$ cat config.mk
export PLATFORM = asap7
export DESIGN_NAME = taillight_monitor
export DESIGN_NICKNAME = d
export VERILOG_FILES = /design/src/rtl/taillight_monitor.sv
export SDC_FILE = /design/constraint.sdc
export NUM_CORES = 1
export LEC_CHECK = 0
export BUFFER_PORTS_ARGS = -buffer_cell BUFx2_ASAP7_75t_R
export CAP_MARGIN = 30
export CORE_UTILIZATION = 40
export CORNER = TC
export DETAILED_ROUTE_END_ITERATION = 6
export RECOVER_POWER = 100
export SYNTH_ARGS = -nofsm -noshare
export SYNTH_HDL_FRONTEND = slang
export SYNTH_SLANG_ARGS = --single-unit
$ cat constraint.sdc
# times in ps, capacitances in fF
create_clock -name clk -period 365 [get_ports clk]
set_input_delay 54.75 -clock clk [delete_from_list [all_inputs] [get_ports clk]]
set_output_delay 54.75 -clock clk [all_outputs]
set_load 1 [all_outputs]
$ cat src/rtl/taillight_monitor.sv
// taillight_monitor: checks the six-lamp taillight protocol, decodes the command, counts sequences and latches the first error.
// Ports: clk, rst_n (async, active low), sample (evaluate enable), lamps {Lc,Lb,La,Ra,Rb,Rc}, err_clr;
//        mode (00 idle/01 left/10 right/11 hazard), phase (0 off, 1..3 step), seq_done pulse,
//        seq_count (saturating), err (sticky), err_code (01 pattern, 10 transition, 11 stall).
module taillight_monitor #(
  parameter int SEQ_CNT_W = 8,
  parameter int STALL_MAX = 0
) (
  input  logic                 clk,
  input  logic                 rst_n,
  input  logic                 sample,
  input  logic [5:0]           lamps,
  input  logic                 err_clr,
  output logic [1:0]           mode,
  output logic [1:0]           phase,
  output logic                 seq_done,
  output logic [SEQ_CNT_W-1:0] seq_count,
  output logic                 err,
  output logic [1:0]           err_code
);
  localparam logic [5:0] OFF = 6'h00, L1 = 6'h08, L2 = 6'h18, L3 = 6'h38;
  localparam logic [5:0] R1 = 6'h04, R2 = 6'h06, R3 = 6'h07, HZ = 6'h3F;
  // Wide enough to hold STALL_MAX+1, where the counter saturates.
  localparam int SW = $clog2(STALL_MAX + 2);
  logic [5:0]    prev;
  logic [SW-1:0] stall_cnt, stall_nx;
  logic          legal, same, lit, trans_ok, ill_pat, ill_tr, stall_err, any_err, done, e;
  logic [1:0]    step, code, mode_nx;
  always_comb begin
    legal     = lamps inside {OFF, L1, L2, L3, R1, R2, R3, HZ};
    same      = lamps == prev;
    lit       = lamps != OFF;
    trans_ok  = lamps == OFF
             || (prev == OFF && lamps inside {L1, R1, HZ})
             || (prev == L1 && lamps == L2) || (prev == L2 && lamps == L3)
             || (prev == R1 && lamps == R2) || (prev == R2 && lamps == R3);
    stall_nx  = (same && lit) ? ((stall_cnt == SW'(STALL_MAX + 1)) ? stall_cnt : stall_cnt + 1'b1) : '0;
    ill_pat   = !legal;
    ill_tr    = legal && !(same && lit) && !trans_ok;
    stall_err = legal && same && lit && (stall_nx > SW'(STALL_MAX));
    any_err   = ill_pat || ill_tr || stall_err;
    code      = ill_pat ? 2'b01 : ill_tr ? 2'b10 : 2'b11;
    done      = !any_err && lamps == OFF && (prev inside {L3, R3, HZ});
    step      = (lamps inside {L1, R1, HZ}) ? 2'd1 : (lamps inside {L2, R2}) ? 2'd2 :
                (lamps inside {L3, R3}) ? 2'd3 : 2'd0;
    // Mode is only chosen when leaving OFF; otherwise it is held, including through the closing OFF.
    mode_nx   = any_err ? 2'b00 :
                prev != OFF ? mode :
                lamps == L1 ? 2'b01 : lamps == R1 ? 2'b10 : lamps == HZ ? 2'b11 : 2'b00;
    e         = sample && any_err;
  end
  always_ff @(posedge clk or negedge rst_n) begin
    if (!rst_n) begin
      prev      <= OFF;
      mode      <= 2'b00;
      phase     <= 2'd0;
      seq_done  <= 1'b0;
      seq_count <= '0;
      stall_cnt <= '0;
      err       <= 1'b0;
      err_code  <= 2'b00;
    end else begin
      seq_done <= sample && done;
      if (sample) begin
        prev      <= legal ? lamps : OFF;
        mode      <= mode_nx;
        phase     <= any_err ? 2'd0 : step;
        stall_cnt <= stall_nx;
        if (done && seq_count != '1) seq_count <= seq_count + 1'b1;
      end
      err      <= e || (err && !err_clr);
      // A new error recorded alongside err_clr overrides the clear.
      err_code <= (e && (!err || err_clr)) ? code : err_clr ? 2'b00 : err_code;
    end
  end
endmodule
==> results of run 1 <==
-- cells by family (layout without fill, tap and decap cells) --
group / after synthesis / after routing
xor gates and xnor gates: 12 / 12
and+or+nand+nor: 52 / 52
other: 1 / 22
buffers and inverters: 35 / 57
AOI/OAI and AO/OA: 37 / 37
DFF: 22 / 22
-- synthesized netlist by cell type (4+ instances only) --
library cell,instances,area [um2]
BUFx2,4,0.292
NOR2x1,8,0.700
XOR2x2,6,0.962
INVx1,26,1.14
OR4x1,4,0.408
OAI21x1,5,0.583
DFFASRHQNx1,22,8.34
XNOR2x2,5,0.802
BUFx3,4,0.350
AND2x2,5,0.437
NAND2x1,6,0.525
AND3x1,7,0.612
AO21x1,14,1.22
OR3x1,4,0.350
AND4x1,7,0.714
AOI21x1,5,0.583
-- layer usage --
metal	vias up	track usage	share of wire
M1	599	-	-
M2	830	0.131	0.39
M3	76	0.121	0.50
M4	13	0.0174	0.081
M5	0	0.0162	0.025
M6	0	0	0
M7	-	0	0
-- registers in the layout, summed over array words and instances (netlist names) --
signal and count:
err_code 2, seq_count 8, err 1, prev 6
seq_done 1, mode 2, phase 2
-- metrics by stage --
step,utilization,cells
final,0.482,256
after global routing,0.482,256
after CTS,0.483,256
after detailed placement,0.475,252
after global placement,0.475,252
after floorplan,-,180
-- final cells by class --
cell class | count | share of cell area
Clock buffer | 4 | 0.0152
Tie cell | 22 | 0.0373
Inverter | 26 | 0.0440
Timing Repair Buffer | 27 | 0.0768
Sequential cell | 22 | 0.323
Multi-Input combinational cell | 101 | 0.443
Tap cell | 54 | 0.0610
-- power groups by stage --
stage               combinational [mW]  clock (mW)  sequential [mW]
global placement                0.0285           0           0.0536
CTS                             0.0288      0.0410           0.0519
finish                          0.0286      0.0404           0.0519
floorplan                       0.0235           0           0.0532
detailed placement              0.0287           0           0.0537
global route                    0.0303      0.0429           0.0520
-- path summary, 6_finish.rpt --
check | start | to | slack, ps | cells past startpoint
max | prev[3] | seq_count[2] | 40 | 7
min | rst_n | seq_count[7] | 12 | 1
max reg2reg | prev[3] | seq_count[2] | 40 | 7
min reg2reg | mode[1] | mode[1] | 55 | 1
max in group asynchronous | rst_n | err | 326 | 1
min in group clk | sample | prev[4] | 29 | 2
==> reports/qor.csv, run 1 <==
metric;value;unit
most frequent cells in the layout;BUFx2 (29), INVx1 (26), DFFASRHQNx1 (22), TIEHIx1 (22), AO21x1 (14);
starting density of the core;0.406;
CTS max path bufs;2;
crit path launch type;flip-flop;
I/O pin count;26;
largest net degree at the start of global routing;23;
CP max-delay cell;DFFASRHQNx1;
Async SR Flop Fraction;1.00;
Leakage;18.7;nW
fin crit share;0.892;
Remaining DRCs;0;
combinational family with the most area after synthesis;simple AND/OR/NAND/NOR gates;
Worst-Margin Slew;98.4;ps
die width;9.37;um
Arr. time, crit path;358;ps
fraction of layout cells with a size suffix above 1;0.287;
n_diodes;0;
number of max-cap violations;0;
ANT nets after route;0;
status;finished, final reports clean;
postcts setup bufs;0;
Rows;27;
routed vias;1518;
routed wire length;396;um
area of the die;87.8;um2
Synth Warn #;1;
setup TNS;0;ps
xor/xnor cell area share of the yosys netlist;0.0892;
Worst setup EP type;flip-flop;
WL M2;156;um
CTS tree;built;
Wirelength per Cell;1.55;um
Core Footprint;53.5;um2
synthesized cell area;21.7;um2
Hold-fix buffers, CTS;0;
minimum clock period;325;ps
overall global routing resource usage;0.0591;
fin area;25.8;um2
Die Y;9.37;um
pre-CTS setup slack;43.0;ps
post-CTS sizing;0;
relative slew slack;0.693;
internal power;0.0788;mW
sequential element share of the synthesized area;0.384;
CP required;398;ps
H-tree depth;1;
critical path fanouts, max;6;
Routability Congestion;0.504;
Sw Ratio;0.348;
final hold violations;0;
dpl hpwl;312;um
compound-gate portion of the synthesized area;0.193;
Vias per Instance;5.93;
Reg power frac;0.429;
area occupied by multi-input gates;11.4;um2
Clock Latency Late Sink;49;ps
Post-DP Area;25.4;um2
WS Path Type;flip-flop to flip-flop;
M3 Routed Length;197;um
Logic pwr share;0.237;
total CTS buffers;3;
CTS root buf;BUFx2;
clock sink count;22;
Syn Inst Count;159;
Setup-failing EPs final;0;
slowest cell delay on critical path;89;ps
P_sw;0.0421;mW
PortBufs;25;
Clock power frac;0.334;
Worst Skew;5.40;ps
Peak supply drop;1350;uV
CP Cell Sequence;OR3x1 -> OA31x2 -> OR5x1 -> BUFx2 -> NOR3x1 -> AND2x2 -> XNOR2x2;
cell family with most CP delay;simple AND/OR/NAND/NOR gates;
Highest Clock Rate;3070;MHz
Layout area overhead;18.8;%
Mapped Avg Cell Area;0.137;um2
simple-gate area share of the yosys netlist;0.243;
Setup WS post-layout;39.6;ps
Worst-path clk slew;42;ps
register area;8.34;um2
adder-cell share of the synthesized area;0;
Yosys reg bits;22;
predominant post-synthesis flop cell;DFFASRHQNx1;
first-pass GRT wire length;678;um
DR pass1 iterations;3;
Power per Cell Area;4680;nW/um2
Overflow after GRT;0;
count of cell types in the netlist;32;
DR iter-0 viols;46;
Min-Delay Path Class;primary input to async pin;
WP buf/inv;1;
Slew Limit Fails;0;
# fillers;305;
Hold WS;11.7;ps
M4 WL post-DR;32;um
Pwr Total;0.121;mW
commonest non-fill, non-tap cell in the layout;BUFx2;
vias in the first global route;1502;
RSZ-0062 raised after global routing;false;
final net count;213;
No activity file was read; power rests on OpenSTA's default activity.
==> run 2, diff against run 1 <==
--- a/config.mk
+++ b/config.mk
@@ -7,7 +7,7 @@
 export LEC_CHECK = 0
 export BUFFER_PORTS_ARGS = -buffer_cell BUFx2_ASAP7_75t_R
 export CAP_MARGIN = 30
-export CORE_UTILIZATION = 40
+export CORE_UTILIZATION = 35
 export CORNER = TC
 export DETAILED_ROUTE_END_ITERATION = 6
 export RECOVER_POWER = 100
==> reports/qor.csv, run 2 (synthesis gave the netlist of run 1 again) <==
metric;value;unit
fin util;0.435;
fraction of layout cells with a size suffix above 1;0.286;
overall global routing resource usage;0.0510;
Vias per Instance;6.03;
Setup WS post-layout;49.1;ps
H-tree depth;1;
final std cells w/o fill;259;
postcts setup bufs;0;
# fillers;342;
CTS tree;built;
R2R Path Start;prev[3];
vias in the first global route;1466;
slowest cell delay on critical path;89;ps
Highest Clock Rate;3170;MHz
CP most frequent cell;OR3x1;
Leakage;18.7;nW
Worst-path clk slew;42;ps
clock sink count;22;
crit path launch type;flip-flop;
Clock Latency Late Sink;50;ps
Peak supply drop;1180;uV
fin crit share;0.866;
routed wire length;394;um
Largest register FFs;8;
CTS max path bufs;2;
Logic pwr share;0.252;
largest net degree at the start of global routing;23;
Reg power frac;0.455;
Min-Delay Path Class;primary input to async pin;
Sw Ratio;0.377;
M3 Routed Length;186;um
WP buf/inv;0;
critical path fanouts, max;6;
Rows;28;
final net count;214;
Die Y;9.88;um
ANT nets after route;0;
Hold-fix buffers, CTS;0;
Hold WS;9.63;ps
relative slew slack;0.685;
Overflow after GRT;0;
n_diodes;0;
cell family with most CP delay;simple AND/OR/NAND/NOR gates;
CP required;401;ps
DR iter-0 viols;17;
routed vias;1561;
pre-CTS setup slack;47.8;ps
internal power;0.0708;mW
post-CTS sizing;0;
M4 WL post-DR;29;um
placed cell count;255;
WS Path Type;flip-flop to flip-flop;
I/O pin count;26;
top flop regs;seq_count (8), prev (6);
Arr. time, crit path;352;ps
Routability Congestion;0.510;
minimum clock period;316;ps
Slew Limit Fails;0;
final hold violations;0;
CTS root buf;BUFx2;
Worst setup EP type;flip-flop;
die width;9.88;um
most frequent cells in the layout;BUFx2 (29), INVx1 (26), DFFASRHQNx1 (22), TIEHIx1 (22), AO21x1 (14);
Critical path origin;prev[3];
Worst-Margin Slew;101;ps
setup TNS;0;ps
CP Cell Sequence;OR3x1 -> OA31x2 -> OR5x1 -> OR4x1 -> OR3x1 -> XNOR2x1;
Power per Cell Area;4420;nW/um2
area of the die;97.6;um2
Core Footprint;59.2;um2
Worst Skew;5.00;ps
status;finished, final reports clean;
Largest Register;seq_count;
number of max-cap violations;0;
DR pass1 iterations;2;
CP max-delay cell;DFFASRHQNx1;
Clock power frac;0.294;
PortBufs;25;
total CTS buffers;3;
WL M2;162;um
commonest non-fill, non-tap cell in the layout;BUFx2;
P_sw;0.0429;mW
dpl hpwl;306;um
first-pass GRT wire length;653;um
starting density of the core;0.367;
RSZ-0062 raised after global routing;false;
Remaining DRCs;0;
Setup-failing EPs final;0;
Layout area overhead;18.4;%
Wirelength per Cell;1.52;um
## run 2: changes by cell type in the layout (fill, tap and decap cells not counted), sizes merged
cell	change
INV	+1
## run 2: area by class of cell
type	count	area, um2	share of cell area
multi-input cells	101	11.3	0.439
flip-flops and latches	22	8.34	0.324
repair buffers	28	2.07	0.0805
well taps	56	1.63	0.0635
inverters	26	1.14	0.0442
tie cells	22	0.962	0.0374
clock buffers	3	0.219	0.00850
clock inverters	1	0.0729	0.00283
## run 2: final timing paths
check                      slack, ps            to  depth (start not counted)
max in group asynchronous        325           err                          1
min                               10       prev[5]                          1
max                               49  seq_count[6]                          6
max reg2reg                       49  seq_count[6]                          6
min reg2reg                       54       mode[1]                          1
min in group clk                  28           err                          3
## run 2: worst register-to-register path: cells and delay by family (launching register included)
family                    cells  stage delay [ps]
AOI/OAI and AO/OA             1               26
DFF                           1               89
xor gates and xnor gates      1               13
and+or+nand+nor               4              174
## run 2: stage by stage
step | instance area [um2] | power [mW]
3_3_place_gp | 25.6 | 0.0826
4_1_cts | 25.9 | 0.115
5_1_grt | 25.7 | 0.118
2_1_floorplan | 22.7 | 0.0768
6_report | 25.7 | 0.114
3_5_place_dp | 25.6 | 0.0825
## run 2: power by group through the flow
stage,clock network (mW),registers (mW),logic (mW)
final,0.0334,0.0517,0.0286
after CTS,0.0340,0.0517,0.0290
after global placement,0,0.0535,0.0291
after global routing,0.0359,0.0519,0.0303
after floorplan,0,0.0532,0.0235
after detailed placement,0,0.0535,0.0290
## run 2: per-layer routing
| metal | vias up | track usage | part of all wire |
|---|---|---|---|
| M3 | 72 | 0.0997 | 0.47 |
| M7 | - | 0 | 0 |
| M2 | 872 | 0.115 | 0.41 |
| M6 | 0 | 0 | 0 |
| M5 | 0 | 0.0215 | 0.038 |
| M4 | 16 | 0.0124 | 0.074 |
| M1 | 601 | - | - |
